**src/rtl/frame_update_scheduler.sv**
```systemverilog
// frame_update_scheduler
//   Once per frame, at the first non-visible line, runs up to four update
//   tasks in ascending index order. Each task gets a one-cycle start pulse
//   and is then waited on until it reports done or its wait budget runs
//   out. If the visible region restarts before the sequence finishes, the
//   frame is abandoned and flagged.
//
// Ports
//   clk          pixel clock, shared with the sync generator
//   rst_n        synchronous active-low reset
//   hpos, vpos   horizontal / vertical counters from the sync generator
//   en           scheduler enable; triggers are ignored while low
//   task_mask    bit i enables task i; sampled at the trigger
//   done         per-task completion pulse; only the active task's bit counts
//   clear_flags  single-cycle pulse clearing overrun and timeout_flag
//   start        one-hot, single-cycle start pulse to task i
//   active_task  index of the task in START/WAIT, 0 otherwise
//   busy         high whenever the scheduler is not idle
//   frame_done   single-cycle pulse when all enabled tasks of a frame finish
//   frame_cnt    count of accepted triggers (wraps)
//   overrun      sticky: frame aborted because the visible region restarted
//   timeout_flag sticky: at least one task abandoned by timeout
module frame_update_scheduler #(
  parameter int V_DISPLAY = 480,
  parameter int NUM_TASKS = 4,
  parameter int TIMEOUT   = 1023
) (
  input  logic       clk,
  input  logic       rst_n,
  input  logic [9:0] hpos,
  input  logic [9:0] vpos,
  input  logic       en,
  input  logic [3:0] task_mask,
  input  logic [3:0] done,
  input  logic       clear_flags,
  output logic [3:0] start,
  output logic [1:0] active_task,
  output logic       busy,
  output logic       frame_done,
  output logic [7:0] frame_cnt,
  output logic       overrun,
  output logic       timeout_flag
);

  // Lanes beyond NUM_TASKS are never scheduled.
  localparam logic [3:0] LANES = (NUM_TASKS >= 4) ? 4'hF : 4'((1 << NUM_TASKS) - 1);
  localparam int         TW    = (TIMEOUT < 2) ? 1 : $clog2(TIMEOUT + 1);
  // The wait budget expires in the cycle the counter would step to TIMEOUT,
  // so the next start lands TIMEOUT+1 cycles after the abandoned one.
  localparam logic [TW-1:0] TLAST = TW'(TIMEOUT - 1);

  typedef enum logic [1:0] {
    ST_IDLE,
    ST_START,
    ST_WAIT
  } state_t;

  state_t          state, state_d;
  logic [1:0]      task_d;
  logic [3:0]      mask_q, mask_d;
  logic [TW-1:0]   tcnt, tcnt_d;
  logic [3:0]      start_d;
  logic            busy_d, frame_done_d, overrun_d, timeout_d;
  logic [7:0]      cnt_d;

  logic            trigger, wrap, accept;
  logic            done_hit, tmo_hit, advance;
  logic [2:0]      first, nxt;

  // Lowest set bit of m at or above index lo, as {valid, index}.
  function automatic logic [2:0] pick(input logic [3:0] m, input logic [2:0] lo);
    logic [2:0] sel;
    sel = '0;
    for (int unsigned i = 4; i > 0; i--) begin
      if (m[i-1] && (3'(i - 1) >= lo)) sel = {1'b1, 2'(i - 1)};
    end
    return sel;
  endfunction

  assign trigger  = (vpos == 10'(V_DISPLAY)) && (hpos == '0);
  assign wrap     = (vpos == '0) && (hpos == '0);
  assign accept   = (state == ST_IDLE) && trigger && en;
  assign done_hit = done[active_task];
  assign tmo_hit  = (tcnt == TLAST);
  assign advance  = done_hit || tmo_hit;
  assign first    = pick(task_mask & LANES, 3'd0);
  assign nxt      = pick(mask_q, {1'b0, active_task} + 3'd1);

  // State and registered outputs
  always_ff @(posedge clk) begin
    if (!rst_n) begin
      state        <= ST_IDLE;
      mask_q       <= '0;
      tcnt         <= '0;
      start        <= '0;
      active_task  <= '0;
      busy         <= 1'b0;
      frame_done   <= 1'b0;
      frame_cnt    <= '0;
      overrun      <= 1'b0;
      timeout_flag <= 1'b0;
    end else begin
      state        <= state_d;
      mask_q       <= mask_d;
      tcnt         <= tcnt_d;
      start        <= start_d;
      active_task  <= task_d;
      busy         <= busy_d;
      frame_done   <= frame_done_d;
      frame_cnt    <= cnt_d;
      overrun      <= overrun_d;
      timeout_flag <= timeout_d;
    end
  end

  // Next state and next task index
  always_comb begin
    state_d = state;
    task_d  = active_task;
    case (state)
      ST_IDLE: begin
        if (accept && first[2]) begin
          state_d = ST_START;
          task_d  = first[1:0];
        end
      end
      ST_START: begin
        state_d = wrap ? ST_IDLE : ST_WAIT;
      end
      ST_WAIT: begin
        // A visible-region restart outranks done and timeout.
        if (wrap) begin
          state_d = ST_IDLE;
        end else if (advance) begin
          if (nxt[2]) begin
            state_d = ST_START;
            task_d  = nxt[1:0];
          end else begin
            state_d = ST_IDLE;
          end
        end
      end
      default: state_d = ST_IDLE;
    endcase
    if (state_d == ST_IDLE) task_d = '0;
  end

  // Next values of the registered outputs and datapath
  always_comb begin
    start_d = '0;
    if (state_d == ST_START) start_d[task_d] = 1'b1;
    busy_d       = (state_d != ST_IDLE);
    frame_done_d = (accept && !first[2]) ||
                   ((state == ST_WAIT) && !wrap && advance && !nxt[2]);
    cnt_d        = accept ? frame_cnt + 8'd1 : frame_cnt;
    mask_d       = accept ? (task_mask & LANES) : mask_q;
    tcnt_d       = (state == ST_WAIT) ? tcnt + TW'(1) : '0;
    overrun_d    = ((state != ST_IDLE) && wrap) || (overrun && !clear_flags);
    timeout_d    = ((state == ST_WAIT) && !wrap && tmo_hit && !done_hit) ||
                   (timeout_flag && !clear_flags);
  end

endmodule

```
**config.mk**
```make
export PLATFORM = asap7
export DESIGN_NAME = frame_update_scheduler
export DESIGN_NICKNAME = d
export VERILOG_FILES = /design/src/rtl/frame_update_scheduler.sv
export SDC_FILE = /design/constraint.sdc
export NUM_CORES = 1
export LEC_CHECK = 0
export BUFFER_PORTS_ARGS = -buffer_cell BUFx2_ASAP7_75t_R
export CORE_ASPECT_RATIO = 0.7
export CORE_MARGIN = 1
export CORE_UTILIZATION = 35
export CORNER = BC
export DETAILED_ROUTE_END_ITERATION = 12
export PLACE_DENSITY = 0.59
export SLEW_MARGIN = 30
export SYNTH_ARGS = -nofsm -noshare
export SYNTH_HDL_FRONTEND = slang
export SYNTH_SLANG_ARGS = --single-unit
```
**constraint.sdc**
```tcl
# times in ps, capacitances in fF
create_clock -name clk -period 290 [get_ports clk]
set_input_delay 29 -clock clk [delete_from_list [all_inputs] [get_ports clk]]
set_output_delay 29 -clock clk [all_outputs]
set_load 5 [all_outputs]
```
==> impl_results.html, run 1 <==
<table>
<tr><th>Metric</th><th>Value</th></tr>
<tr><th colspan="2">Outcome</th></tr>
<tr><td>Result of the run</td><td>completed</td></tr>
<tr><th colspan="2">Synth</th></tr>
<tr><td>Post-synth top cells</td><td>33 x DFFHQNx1_ASAP7_75t_R, 30 x INVx1_ASAP7_75t_R, 21 x AND3x1_ASAP7_75t_R</td></tr>
<tr><td>Syn Area/Cell</td><td>around 0.12 sq um</td></tr>
<tr><td>Prevailing post-synth register cell</td><td>DFFHQNx1_ASAP7_75t_R</td></tr>
<tr><td>Share of flip-flops with an asynchronous set or reset after synthesis</td><td>0%</td></tr>
<tr><td>Area fraction of the dominant cell type after synthesis</td><td>a little under two fifths</td></tr>
<tr><td>Netlist area before placement</td><td>~25 sq um</td></tr>
<tr><td>Register area share after synthesis</td><td>a little under two fifths</td></tr>
<tr><td>Largest area contributor in the synthesized netlist</td><td>DFFHQNx1_ASAP7_75t_R</td></tr>
<tr><td>Gate Count Post-Synth</td><td>around 200</td></tr>
<tr><td>Cell variety after synth</td><td>34</td></tr>
<tr><td>Yosys warnings</td><td>1</td></tr>
<tr><td>Synth Register Bits</td><td>33</td></tr>
<tr><td>Syn_nets</td><td>~240</td></tr>
<tr><td>Top-count cell post-synth</td><td>DFFHQNx1_ASAP7_75t_R</td></tr>
<tr><td>Leading post-synthesis cells by cell area</td><td>DFFHQNx1_ASAP7_75t_R 38%, AND3x1_ASAP7_75t_R 7.3%, INVx1_ASAP7_75t_R 5.2%</td></tr>
<tr><th colspan="2">Critical path</th></tr>
<tr><td>CP arrival</td><td>between 200 and 300 ps</td></tr>
<tr><td>Critical Path, Cell by Cell</td><td>OR4x1 &gt; OR4x1 &gt; OA211x2 &gt; AO221x1 &gt; OR3x1 &gt; AND2x2</td></tr>
<tr><td>Worst path max stage delay</td><td>just under 50 ps</td></tr>
<tr><td>Startpoint type of the worst setup path</td><td>register</td></tr>
<tr><td>Path depth of the worst reg2reg path</td><td>6</td></tr>
<tr><td>Library cell appearing most often on the critical path</td><td>OR4x1_ASAP7_75t_R</td></tr>
<tr><td>Worst path slowest cell</td><td>DFFHQNx1_ASAP7_75t_R</td></tr>
<tr><td>Type of the worst setup path</td><td>register to register</td></tr>
<tr><td>Top fanout value on the critical path</td><td>4</td></tr>
<tr><td>Element type at the critical path end</td><td>register</td></tr>
<tr><td>Crit path required time</td><td>between 300 and 400 ps</td></tr>
<tr><th colspan="2">Clock tree</th></tr>
<tr><td>Quantity of gates resized following cts</td><td>0</td></tr>
<tr><td>TritonCTS buffer count</td><td>5</td></tr>
<tr><td>TritonCTS clock tree</td><td>done</td></tr>
<tr><td>Worst-case clock buffer depth</td><td>2</td></tr>
<tr><td>Buffers inserted during post-CTS setup optimization</td><td>0</td></tr>
<tr><td>Clk sink count</td><td>33</td></tr>
<tr><td>Depth of the CTS H-tree</td><td>2</td></tr>
<tr><td>Later-pin clock latency in the skew report</td><td>approximately 39 ps</td></tr>
<tr><td>Clock input transition at the sequential cells of the worst setup and hold paths</td><td>roughly 26 ps</td></tr>
<tr><td>Clock Tree Root</td><td>BUFx2_ASAP7_75t_R</td></tr>
<tr><td>Cts-stage hold buffer count</td><td>0</td></tr>
<tr><th colspan="2">Pwr</th></tr>
<tr><td>Leakage Power</td><td>19.86 nW</td></tr>
<tr><td>Total power density per cell area</td><td>between 10000 and 15000 nW/um^2</td></tr>
<tr><td>VDD IR max</td><td>between 0.003 and 0.004 V</td></tr>
<tr><th colspan="2">Global routing</th></tr>
<tr><td>Grt total ovfl</td><td>0</td></tr>
<tr><td>Combined global-route utilization of all metal layers</td><td>about 5.7%</td></tr>
<tr><td>Pin count of the biggest net entering global routing</td><td>19</td></tr>
<tr><td>First-pass GRT wire length</td><td>roughly 800 um</td></tr>
<tr><td>Number of global-route vias before repair</td><td>~1900</td></tr>
<tr><th colspan="2">Floorplanning</th></tr>
<tr><td>Floorplan core area</td><td>70.89 sq um</td></tr>
<tr><td>Die area</td><td>110.8 sq um</td></tr>
<tr><td>Number of core rows</td><td>26</td></tr>
<tr><td>Vertical extent of the die</td><td>between 9 and 10 um</td></tr>
<tr><td>Chip width</td><td>12.16 um</td></tr>
<tr><td>Top-Level Pins</td><td>50</td></tr>
<tr><td>Initial Utilization</td><td>35.68%</td></tr>
<tr><th colspan="2">Route</th></tr>
<tr><td>Total number of vias</td><td>roughly 1900</td></tr>
<tr><td>Post-detailed-route count of antenna-violating nets</td><td>0</td></tr>
<tr><td>Detailed router's first-iteration violation count</td><td>14</td></tr>
<tr><td>Per-cell routed wire length</td><td>between 1.5 and 2 um</td></tr>
<tr><td>DR DRC count</td><td>0</td></tr>
<tr><td>Length of the first detailed-routing pass in iterations</td><td>2</td></tr>
<tr><td>Routed WL</td><td>between 400 and 500 um</td></tr>
<tr><td>Routed via count divided by cell count</td><td>6.291</td></tr>
<tr><th colspan="2">STA</th></tr>
<tr><td>Final setup TNS</td><td>0 ps</td></tr>
<tr><td>Worst clock skew</td><td>between 3 and 4 ps</td></tr>
<tr><td>Count of pins over their slew limit</td><td>0</td></tr>
<tr><td>Clock period minus worst slack</td><td>between 200 and 250 ps</td></tr>
<tr><td>Headroom to the max-slew limit</td><td>80.75%</td></tr>
<tr><td>Final worst-path cycle share</td><td>74.89%</td></tr>
<tr><td>RSZ-0062 raised after global routing</td><td>false</td></tr>
<tr><td>Achievable Freq</td><td>4604 MHz</td></tr>
<tr><td>Measured slew at the worst slew-check pin</td><td>61.59 ps</td></tr>
<tr><td>Number of hold-slack violations in the final timing report</td><td>0</td></tr>
<tr><td>Total of endpoints with negative setup slack in the final report</td><td>0</td></tr>
<tr><th colspan="2">Layout</th></tr>
<tr><td>Utilization of the core after routing</td><td>43.95%</td></tr>
<tr><td>Number of nets at the end of the flow</td><td>285</td></tr>
<tr><td>Area grow syn2layout</td><td>23.17%</td></tr>
<tr><td>Count of inserted antenna diode cells</td><td>0</td></tr>
<tr><td>Proportion of layout cells with a drive suffix above 1</td><td>between 40 and 50%</td></tr>
<tr><th colspan="2">Worst hold path</th></tr>
<tr><td>Worst hold path stage count</td><td>3</td></tr>
<tr><td>Hold Path Class</td><td>primary input to register</td></tr>
<tr><th colspan="2">Run</th></tr>
<tr><td>Number of max-cap violations</td><td>0</td></tr>
<tr><th colspan="2">Placed design</th></tr>
<tr><td>GP Congestion</td><td>between 0.5 and 0.6</td></tr>
<tr><td>Number of port buffers</td><td>49</td></tr>
<tr><td>Half-perimeter wire length after placement</td><td>~390 um</td></tr>
</table>
## cell type report
type	instances	area, sq um
fill	383	39.73
multi-input combinational	134	13.87
sequential	33	9.623
timing repair buffer	49	3.572
tap	52	1.516
inverter	30	1.312
clock buffer	8	1.268
## layer usage
| layer | vias to the layer above | wire, um | track usage, % |
|---|---|---|---|
| M1 | 802 | - | - |
| M4 | 26 | 62 | 2.859 |
| M5 | 0 | 24 | 2.579 |
| M6 | 0 | 0 | 0 |
| M7 | - | 0 | 0 |
| M3 | 116 | 190 | 9.583 |
| M2 | 981 | 216 | 13.20 |
## state kept, by name, indices dropped and copies added, names as in the netlist
name,flops
state,2
timeout_flag,1
busy,1
active_task,2
frame_cnt,8
tcnt,10
start,4
overrun,1
frame_done,1
mask_q,3
## critical path, delay by kind of cell (launching register included)
kind	cells	cell delay, ps
AOI/OAI and AO/OA	2	58
DFF	1	50
and+or+nand+nor	4	108
## final timing paths
check / startpoint / endpoint / slack [ps]
hold reg to reg: overrun / overrun / 48
setup reg to reg: tcnt[2] / active_task[0] / 73
hold / removal: clear_flags / overrun / 8
setup / recovery: tcnt[2] / active_task[0] / 73
## layout by cell type (no fill, tap or decap), types with 2 or more instances in the layout
| cell | instances |
|---|---|
| BUFx2_ASAP7_75t_R | 54 |
| DFFHQNx1_ASAP7_75t_R | 33 |
| INVx1_ASAP7_75t_R | 30 |
| AND3x1_ASAP7_75t_R | 21 |
| NAND2x1_ASAP7_75t_R | 15 |
| AND2x2_ASAP7_75t_R | 13 |
| OR4x1_ASAP7_75t_R | 10 |
| OA211x2_ASAP7_75t_R | 10 |
| OR3x1_ASAP7_75t_R | 9 |
| AO21x1_ASAP7_75t_R | 9 |
| OR2x2_ASAP7_75t_R | 7 |
| OAI21x1_ASAP7_75t_R | 7 |
| OA21x2_ASAP7_75t_R | 4 |
| NOR2x1_ASAP7_75t_R | 3 |
| NOR3x1_ASAP7_75t_R | 3 |
| AND4x1_ASAP7_75t_R | 2 |
| AND5x1_ASAP7_75t_R | 2 |
| OA31x2_ASAP7_75t_R | 2 |
| AND3x2_ASAP7_75t_R | 2 |
| XOR2x2_ASAP7_75t_R | 2 |
| OR5x1_ASAP7_75t_R | 2 |
| BUFx12_ASAP7_75t_R | 2 |
## cells by family (layout without fill, tap and decap cells)
group | Yosys count | in the layout | synth area share [%]
XOR/XNOR | 4 | 4 | 2.594
buffers and inverters | 36 | 87 | 7.147
flip-flops | 33 | 33 | 38.04
AND/OR/NAND/NOR | 94 | 94 | 35.50
AO/OA/AOI/OAI | 36 | 36 | 16.71
## power breakdown
group          internal (mW)  switching, mW  total (mW)
Sequential             0.170   0.0000000393       0.170
Clock                  0.115         0.0639       0.179
Combinational        0.00986        0.00794      0.0178
## per-stage QoR
| step | worst slack (ps) | cell area (sq um) | hold slack (ps) | instances | power [mW] |
|---|---|---|---|---|---|
| finish | 72.81 | 31.16 | 8.138 | 306 | 0.3671 |
| global route | 66.57 | 31.16 | 7.201 | 306 | 0.3748 |
| CTS | 73.32 | 31.16 | 7.904 | 306 | 0.3697 |
| detailed placement | 62.31 | 29.89 | 47.52 | 298 | 0.1951 |
| global placement | 62.73 | 29.89 | 47.26 | 298 | 0.1950 |
| floorplan | 71.71 | 25.30 | 35.30 | 203 | 0.1834 |
No activity file was read; power rests on OpenSTA's default activity.
==> run 2, diff against run 1 <==
--- a/config.mk
+++ b/config.mk
@@ -11,7 +11,7 @@
 export CORE_UTILIZATION = 35
 export CORNER = BC
 export DETAILED_ROUTE_END_ITERATION = 12
-export PLACE_DENSITY = 0.59
+export PLACE_DENSITY = 0.61
 export SLEW_MARGIN = 30
 export SYNTH_ARGS = -nofsm -noshare
 export SYNTH_HDL_FRONTEND = slang
==> constraint.sdc (replaced) <==
# times in ps, capacitances in fF
create_clock -name clk -period 180 [get_ports clk]
set_input_delay 18 -clock clk [delete_from_list [all_inputs] [get_ports clk]]
set_output_delay 18 -clock clk [all_outputs]
set_load 5 [all_outputs]
==> impl_results.html, run 2 (same netlist as run 1, synthesis figures left out) <==
<table>
<tr><th>Metric</th><th>Value</th></tr>
<tr><th colspan="2">Critical path</th></tr>
<tr><td>Worst path slowest cell</td><td>DFFHQNx1_ASAP7_75t_R (unchanged)</td></tr>
<tr><td>Critical path endpoint</td><td>start[1] (was active_task[0])</td></tr>
<tr><td>CP startpoint</td><td>tcnt[8] (was tcnt[2])</td></tr>
<tr><td>R2R setup slack</td><td>-24 ps (was 73 ps)</td></tr>
<tr><td>Library cell appearing most often on the critical path</td><td>OR4x1_ASAP7_75t_R (unchanged)</td></tr>
<tr><td>Worst path max stage delay</td><td>43 ps (was 50 ps)</td></tr>
<tr><td>Type of the worst setup path</td><td>register to register (unchanged)</td></tr>
<tr><td>Critical Path, Cell by Cell</td><td>OR4x1 &gt; OR4x1 &gt; OA211x2 &gt; AO221x1 &gt; OR3x1 &gt; AND3x2 (was OR4x1 &gt; OR4x1 &gt; OA211x2 &gt; AO221x1 &gt; OR3x1 &gt; AND2x2)</td></tr>
<tr><td>CP arrival</td><td>243 ps (was 256 ps)</td></tr>
<tr><td>End of the worst register-to-register path</td><td>start[1] (was active_task[0])</td></tr>
<tr><td>Crit path required time</td><td>219 ps (was 329 ps)</td></tr>
<tr><td>Worst r2r src</td><td>tcnt[8] (was tcnt[2])</td></tr>
<tr><td>Startpoint type of the worst setup path</td><td>register (unchanged)</td></tr>
<tr><td>Element type at the critical path end</td><td>register (unchanged)</td></tr>
<tr><td>Top fanout value on the critical path</td><td>4 (unchanged)</td></tr>
<tr><td>Path depth of the worst reg2reg path</td><td>6 (unchanged)</td></tr>
<tr><th colspan="2">STA</th></tr>
<tr><td>Clock period minus worst slack</td><td>204.3 ps (was 217.2 ps)</td></tr>
<tr><td>Count of pins over their slew limit</td><td>0 (unchanged)</td></tr>
<tr><td>Measured slew at the worst slew-check pin</td><td>60.77 ps (was 61.59 ps)</td></tr>
<tr><td>Worst clock skew</td><td>3.494 ps (was 3.395 ps)</td></tr>
<tr><td>Achievable Freq</td><td>4894 MHz (was 4604 MHz)</td></tr>
<tr><td>Final setup TNS</td><td>-153.6 ps (was 0 ps)</td></tr>
<tr><td>RSZ-0062 raised after global routing</td><td>true (was false)</td></tr>
<tr><td>Headroom to the max-slew limit</td><td>81.01% (was 80.75%)</td></tr>
<tr><td>Final worst-path cycle share</td><td>113.5% (was 74.89%)</td></tr>
<tr><td>Hold slack</td><td>8.714 ps (was 8.138 ps)</td></tr>
<tr><td>Total of endpoints with negative setup slack in the final report</td><td>8 (was 0)</td></tr>
<tr><td>Number of hold-slack violations in the final timing report</td><td>0 (unchanged)</td></tr>
<tr><td>Slack of the critical path</td><td>-24.33 ps (was 72.81 ps)</td></tr>
<tr><th colspan="2">Clock tree</th></tr>
<tr><td>Worst-case clock buffer depth</td><td>2 (unchanged)</td></tr>
<tr><td>Clock input transition at the sequential cells of the worst setup and hold paths</td><td>25 ps (was 26 ps)</td></tr>
<tr><td>Later-pin clock latency in the skew report</td><td>39 ps (about the same)</td></tr>
<tr><td>Depth of the CTS H-tree</td><td>2 (unchanged)</td></tr>
<tr><td>Clk sink count</td><td>33 (unchanged)</td></tr>
<tr><td>Clock Tree Root</td><td>BUFx2_ASAP7_75t_R (unchanged)</td></tr>
<tr><td>TritonCTS clock tree</td><td>done (unchanged)</td></tr>
<tr><td>TritonCTS buffer count</td><td>5 (unchanged)</td></tr>
<tr><th colspan="2">Layout</th></tr>
<tr><td>Area grow syn2layout</td><td>36.14% (was 23.17%)</td></tr>
<tr><td>Biggest regs</td><td>tcnt: 10 flops, frame_cnt: 8 flops, start: 4 flops (unchanged)</td></tr>
<tr><td>Top library cells by usage in the layout, fill and taps aside</td><td>55 x BUFx2_ASAP7_75t_R, 36 x BUFx3_ASAP7_75t_R, 31 x DFFHQNx1_ASAP7_75t_R (was 54 x BUFx2_ASAP7_75t_R, 33 x DFFHQNx1_ASAP7_75t_R, 30 x INVx1_ASAP7_75t_R)</td></tr>
<tr><td>Most frequent standard cell in the layout excluding fill and tap cells</td><td>BUFx2_ASAP7_75t_R (unchanged)</td></tr>
<tr><td>Utilization of the core after routing</td><td>48.58% (was 43.95%)</td></tr>
<tr><td>Proportion of layout cells with a drive suffix above 1</td><td>49.48% (was 40.55%)</td></tr>
<tr><td>Number of flip-flops in the largest register</td><td>10 (unchanged)</td></tr>
<tr><td>Number of nets at the end of the flow</td><td>322 (was 285)</td></tr>
<tr><td>Design area</td><td>34.44 sq um (was 31.16 sq um)</td></tr>
<tr><td>Count of inserted antenna diode cells</td><td>0 (unchanged)</td></tr>
<tr><td>Register with the most flip-flops</td><td>tcnt (unchanged)</td></tr>
<tr><td>Non-filler instance count after layout</td><td>343 (was 306)</td></tr>
<tr><th colspan="2">Floorplanning</th></tr>
<tr><td>Chip width</td><td>12.16 um (unchanged)</td></tr>
<tr><td>Number of core rows</td><td>26 (unchanged)</td></tr>
<tr><td>Vertical extent of the die</td><td>9.113 um (unchanged)</td></tr>
<tr><td>Die area</td><td>110.8 sq um (unchanged)</td></tr>
<tr><td>Top-Level Pins</td><td>50 (unchanged)</td></tr>
<tr><td>Floorplan core area</td><td>70.89 sq um (unchanged)</td></tr>
<tr><td>Initial Utilization</td><td>35.68% (unchanged)</td></tr>
<tr><th colspan="2">Outcome</th></tr>
<tr><td>Result of the run</td><td>finished with violations (was completed)</td></tr>
<tr><td>Failing checks</td><td>negative setup slack</td></tr>
<tr><th colspan="2">Route</th></tr>
<tr><td>Length of the first detailed-routing pass in iterations</td><td>3 (was 2)</td></tr>
<tr><td>Detailed router's first-iteration violation count</td><td>64 (was 14)</td></tr>
<tr><td>Routed WL</td><td>524 um (was 494 um)</td></tr>
<tr><td>DR DRC count</td><td>0 (unchanged)</td></tr>
<tr><td>Routed via count divided by cell count</td><td>5.968 (was 6.291)</td></tr>
<tr><td>Total number of vias</td><td>2047 (was 1925)</td></tr>
<tr><td>Post-detailed-route count of antenna-violating nets</td><td>0 (unchanged)</td></tr>
<tr><td>Per-cell routed wire length</td><td>1.528 um (was 1.614 um)</td></tr>
<tr><th colspan="2">Placed design</th></tr>
<tr><td>Placed standard-cell area</td><td>32.56 sq um (was 29.89 sq um)</td></tr>
<tr><td>Placed cells</td><td>328 (was 298)</td></tr>
<tr><td>Setup slack at placement</td><td>-28.78 ps (was 62.31 ps)</td></tr>
<tr><td>GP Congestion</td><td>0.5297 (was 0.5363)</td></tr>
<tr><td>Number of port buffers</td><td>49 (unchanged)</td></tr>
<tr><td>Half-perimeter wire length after placement</td><td>421.4 um (was 394.3 um)</td></tr>
<tr><th colspan="2">Pwr</th></tr>
<tr><td>VDD IR max</td><td>0.005845 V (was 0.003371 V)</td></tr>
<tr><td>Total power</td><td>597.5 uW (was 367.1 uW)</td></tr>
<tr><td>Total power density per cell area</td><td>17350 nW/um^2 (was 11780 nW/um^2)</td></tr>
<tr><td>Leakage Power</td><td>24.88 nW (was 19.86 nW)</td></tr>
<tr><th colspan="2">Run</th></tr>
<tr><td>Number of max-cap violations</td><td>0 (unchanged)</td></tr>
<tr><th colspan="2">Global routing</th></tr>
<tr><td>Number of global-route vias before repair</td><td>1901 (was 1878)</td></tr>
<tr><td>Grt total ovfl</td><td>0 (unchanged)</td></tr>
<tr><td>Pin count of the biggest net entering global routing</td><td>18 (was 19)</td></tr>
<tr><td>First-pass GRT wire length</td><td>835 um (was 804 um)</td></tr>
<tr><td>Combined global-route utilization of all metal layers</td><td>5.930% (was 5.733%)</td></tr>
<tr><th colspan="2">Worst hold path</th></tr>
<tr><td>Hold Path Class</td><td>primary input to register (unchanged)</td></tr>
</table>
run 2: routing by layer:
layer  GRT usage, %  wire length [um]  part of all wire (%)
M5            2.024                19                   3.6
M4            3.145                63                    12
M3            9.641               210                    40
M7                0                 0                     0
M2            14.31               230                    44
M6                0                 0                     0
run 2: power by group:
group | switching [mW] | total (mW) | internal [mW]
combinational | 0.0138 | 0.0330 | 0.0192
sequential | 0.0000000493 | 0.274 | 0.274
clock | 0.104 | 0.290 | 0.186
run 2: worst min-delay path by stage:
stage | cells after the start | to | start
6_report | 4 | overrun | clear_flags
5_1_grt | 3 | mask_q[3] | task_mask[3]
4_1_cts | 4 | overrun | clear_flags
3_5_place_dp | 3 | overrun | clear_flags
3_3_place_gp | 3 | overrun | clear_flags
2_1_floorplan | 1 | busy | rst_n
run 2: cell type report:
type	instances	area (sq um)
multi-input combinational	134	13.87
timing repair buffer	86	6.794
clock buffer	8	1.268
inverter	30	1.341
fill	399	36.45
tap	52	1.516
sequential	33	9.652
run 2: repair_timing:
item                                    4_1_cts  5_1_grt
hold buffers                                  1        0
setup buffers                                 2        5
endpoints found under the hold margin         1        0
endpoints found under the setup margin       10       12
pin swaps                                     3        8
resized for setup                             0        1
run 2: critical path, delay by kind of cell (launching register included):
kind             cells  cell delay [ps]
flip-flops           1               43
AND/OR/NAND/NOR      4              104
AO/OA/AOI/OAI        2               57
==> run 3, diff against run 2 <==
--- a/config.mk
+++ b/config.mk
@@ -11,7 +11,7 @@
 export CORE_UTILIZATION = 35
 export CORNER = BC
 export DETAILED_ROUTE_END_ITERATION = 12
-export PLACE_DENSITY = 0.61
+export PLACE_DENSITY = 0.59
 export SLEW_MARGIN = 30
 export SYNTH_ARGS = -nofsm -noshare
 export SYNTH_HDL_FRONTEND = slang
==> constraint.sdc (replaced) <==
# times in ps, capacitances in fF
create_clock -name clk -period 201 [get_ports clk]
set_input_delay 20.1 -clock clk [delete_from_list [all_inputs] [get_ports clk]]
set_output_delay 20.1 -clock clk [all_outputs]
set_load 5 [all_outputs]
==> impl_results.html, run 3 (same netlist as run 1, synthesis figures left out) <==
<table>
<tr><th>Metric</th><th>Value</th></tr>
<tr><th colspan="2">Clock tree</th></tr>
<tr><td>Later-pin clock latency in the skew report</td><td>39 ps (about the same)</td></tr>
<tr><td>TritonCTS clock tree</td><td>done (unchanged)</td></tr>
<tr><td>Clock input transition at the sequential cells of the worst setup and hold paths</td><td>25 ps (about the same)</td></tr>
<tr><td>Clk sink count</td><td>33 (unchanged)</td></tr>
<tr><td>Depth of the CTS H-tree</td><td>2 (unchanged)</td></tr>
<tr><td>Clock Tree Root</td><td>BUFx2_ASAP7_75t_R (unchanged)</td></tr>
<tr><td>Worst-case clock buffer depth</td><td>2 (unchanged)</td></tr>
<tr><td>TritonCTS buffer count</td><td>5 (unchanged)</td></tr>
<tr><th colspan="2">Floorplanning</th></tr>
<tr><td>Floorplan core area</td><td>70.89 sq um (unchanged)</td></tr>
<tr><td>Initial Utilization</td><td>35.68% (unchanged)</td></tr>
<tr><td>Vertical extent of the die</td><td>9.113 um (unchanged)</td></tr>
<tr><td>Number of core rows</td><td>26 (unchanged)</td></tr>
<tr><td>Chip width</td><td>12.16 um (unchanged)</td></tr>
<tr><td>Die area</td><td>110.8 sq um (unchanged)</td></tr>
<tr><td>Top-Level Pins</td><td>50 (unchanged)</td></tr>
<tr><th colspan="2">Layout</th></tr>
<tr><td>Fill cell instance count of the final layout</td><td>365 (was 399)</td></tr>
<tr><td>Flip-flop and latch area</td><td>9.637 sq um (was 9.652 sq um)</td></tr>
<tr><td>Top library cells by usage in the layout, fill and taps aside</td><td>55 x BUFx2_ASAP7_75t_R, 32 x DFFHQNx1_ASAP7_75t_R, 28 x INVx1_ASAP7_75t_R (was 55 x BUFx2_ASAP7_75t_R, 36 x BUFx3_ASAP7_75t_R, 31 x DFFHQNx1_ASAP7_75t_R)</td></tr>
<tr><td>Most frequent standard cell in the layout excluding fill and tap cells</td><td>BUFx2_ASAP7_75t_R (unchanged)</td></tr>
<tr><td>Number of flip-flops in the largest register</td><td>10 (unchanged)</td></tr>
<tr><td>Area grow syn2layout</td><td>32.28% (was 36.14%)</td></tr>
<tr><td>Register with the most flip-flops</td><td>tcnt (unchanged)</td></tr>
<tr><td>Proportion of layout cells with a drive suffix above 1</td><td>47.14% (was 49.48%)</td></tr>
<tr><td>Number of nets at the end of the flow</td><td>311 (was 322)</td></tr>
<tr><td>Count of inserted antenna diode cells</td><td>0 (unchanged)</td></tr>
<tr><td>Biggest regs</td><td>tcnt: 10 flops, frame_cnt: 8 flops, start: 4 flops (unchanged)</td></tr>
<tr><td>Area of combinational cells with multiple inputs</td><td>13.87 sq um (unchanged)</td></tr>
<tr><th colspan="2">STA</th></tr>
<tr><td>Slack of the critical path</td><td>-0.1973 ps (was -24.33 ps)</td></tr>
<tr><td>Total of endpoints with negative setup slack in the final report</td><td>1 (was 8)</td></tr>
<tr><td>Number of hold-slack violations in the final timing report</td><td>0 (unchanged)</td></tr>
<tr><td>Headroom to the max-slew limit</td><td>82.77% (was 81.01%)</td></tr>
<tr><td>Measured slew at the worst slew-check pin</td><td>55.15 ps (was 60.77 ps)</td></tr>
<tr><td>Clock period minus worst slack</td><td>201.2 ps (was 204.3 ps)</td></tr>
<tr><td>Worst clock skew</td><td>2.962 ps (was 3.494 ps)</td></tr>
<tr><td>RSZ-0062 raised after global routing</td><td>true (unchanged)</td></tr>
<tr><td>Final worst-path cycle share</td><td>100.1% (was 113.5%)</td></tr>
<tr><td>Count of pins over their slew limit</td><td>0 (unchanged)</td></tr>
<tr><td>Final setup TNS</td><td>-0.1973 ps (was -153.6 ps)</td></tr>
<tr><td>Achievable Freq</td><td>4970 MHz (was 4894 MHz)</td></tr>
<tr><th colspan="2">Global routing</th></tr>
<tr><td>Number of global-route vias before repair</td><td>1907 (was 1901)</td></tr>
<tr><td>Grt total ovfl</td><td>0 (unchanged)</td></tr>
<tr><td>Pin count of the biggest net entering global routing</td><td>19 (was 18)</td></tr>
<tr><td>First-pass GRT wire length</td><td>817 um (was 835 um)</td></tr>
<tr><td>Combined global-route utilization of all metal layers</td><td>5.799% (was 5.930%)</td></tr>
<tr><th colspan="2">Critical path</th></tr>
<tr><td>Element type at the critical path end</td><td>register (unchanged)</td></tr>
<tr><td>Crit path required time</td><td>240 ps (was 219 ps)</td></tr>
<tr><td>Type of the worst setup path</td><td>register to register (unchanged)</td></tr>
<tr><td>Startpoint type of the worst setup path</td><td>register (unchanged)</td></tr>
<tr><td>CP arrival</td><td>240 ps (was 243 ps)</td></tr>
<tr><td>R2R setup slack</td><td>-0.2 ps (was -24 ps)</td></tr>
<tr><td>Top fanout value on the critical path</td><td>3 (was 4)</td></tr>
<tr><th colspan="2">Placed design</th></tr>
<tr><td>GP Congestion</td><td>0.5371 (was 0.5297)</td></tr>
<tr><td>Setup slack at placement</td><td>-8.977 ps (was -28.78 ps)</td></tr>
<tr><td>Half-perimeter wire length after placement</td><td>405.6 um (was 421.4 um)</td></tr>
<tr><td>Number of port buffers</td><td>49 (unchanged)</td></tr>
<tr><th colspan="2">Route</th></tr>
<tr><td>Per-cell routed wire length</td><td>1.500 um (was 1.528 um)</td></tr>
<tr><td>Routed via count divided by cell count</td><td>5.952 (was 5.968)</td></tr>
<tr><td>Routed WL</td><td>498 um (was 524 um)</td></tr>
<tr><td>DR DRC count</td><td>0 (unchanged)</td></tr>
<tr><td>Post-detailed-route count of antenna-violating nets</td><td>0 (unchanged)</td></tr>
<tr><td>Length of the first detailed-routing pass in iterations</td><td>2 (was 3)</td></tr>
<tr><td>Detailed router's first-iteration violation count</td><td>36 (was 64)</td></tr>
<tr><td>Total number of vias</td><td>1976 (was 2047)</td></tr>
<tr><th colspan="2">Outcome</th></tr>
<tr><td>Result of the run</td><td>finished with violations (unchanged)</td></tr>
<tr><td>Failing checks</td><td>negative setup slack (unchanged)</td></tr>
<tr><th colspan="2">Pwr</th></tr>
<tr><td>Total power density per cell area</td><td>15840 nW/um^2 (was 17350 nW/um^2)</td></tr>
<tr><td>VDD IR max</td><td>0.005422 V (was 0.005845 V)</td></tr>
<tr><td>Leakage Power</td><td>23.80 nW (was 24.88 nW)</td></tr>
<tr><th colspan="2">Worst hold path</th></tr>
<tr><td>Hold Path Class</td><td>primary input to register (unchanged)</td></tr>
<tr><th colspan="2">Run</th></tr>
<tr><td>Number of max-cap violations</td><td>0 (unchanged)</td></tr>
</table>
## run 3: layer usage
metal  GRT usage, %  routed length [um]
M3            9.200                 196
M5            2.222                  20
M4            3.252                  52
M2            13.89                 229
M7                0                   0
M6                0                   0
## run 3: layout make-up
class / instances / share of cell area (%)
inverter: 30 / 4.009
sequential: 33 / 28.80
timing repair buffer: 75 / 17.43
multi-input combinational: 134 / 41.44
clock buffer: 8 / 3.791
tap: 52 / 4.532
## run 3: final timing paths
kind | cells after the start | end | startpoint
hold reg to reg | 2 | overrun | overrun
hold / removal | 2 | mask_q[3] | task_mask[3]
setup / recovery | 6 | active_task[0] | tcnt[8]
setup reg to reg | 6 | active_task[0] | tcnt[8]
## run 3: report_power, final
part / leakage (nW) / internal [mW] / switching [mW]
logic: 17.2 / 0.0146 / 0.0117
clock network: 1.13 / 0.166 / 0.0918
registers: 5.49 / 0.245 / 0.0000000463
total: 23.8 / 0.426 / 0.104
## run 3: metrics by stage
step | utilization (%) | cells | hold WS (ps) | cell area, sq um | power (mW)
global placement | 44.94 | 320 | 42.04 | 31.86 | 0.2815
finish | 47.20 | 332 | 2.574 | 33.46 | 0.5300
floorplan | - | 203 | 26.61 | 25.37 | 0.2647
global route | 47.20 | 332 | 0.4096 | 33.46 | 0.5426
detailed placement | 44.94 | 320 | 41.95 | 31.86 | 0.2817
CTS | 46.83 | 329 | 2.205 | 33.20 | 0.5322
## run 3: critical path: stages, from the launching register on
cell                  delay [ps]
DFFHQNx1_ASAP7_75t_R          41
OR4x1_ASAP7_75t_R             27
OR4x1_ASAP7_75t_R             34
OA211x2_ASAP7_75t_R           29
AO221x1_ASAP7_75t_R           27
OR3x1_ASAP7_75t_R             26
AND2x2_ASAP7_75t_R            16
## run 3: what timing repair did
item / in CTS / in global routing
setup buffers: 0 / 3
pin swaps: 1 / 2
hold endpoints to repair: 1 / 0
gates resized for setup: 0 / 0
cloned: 0 / 0
endpoints found under the setup margin: 5 / 5
hold buffers: 1 / 0
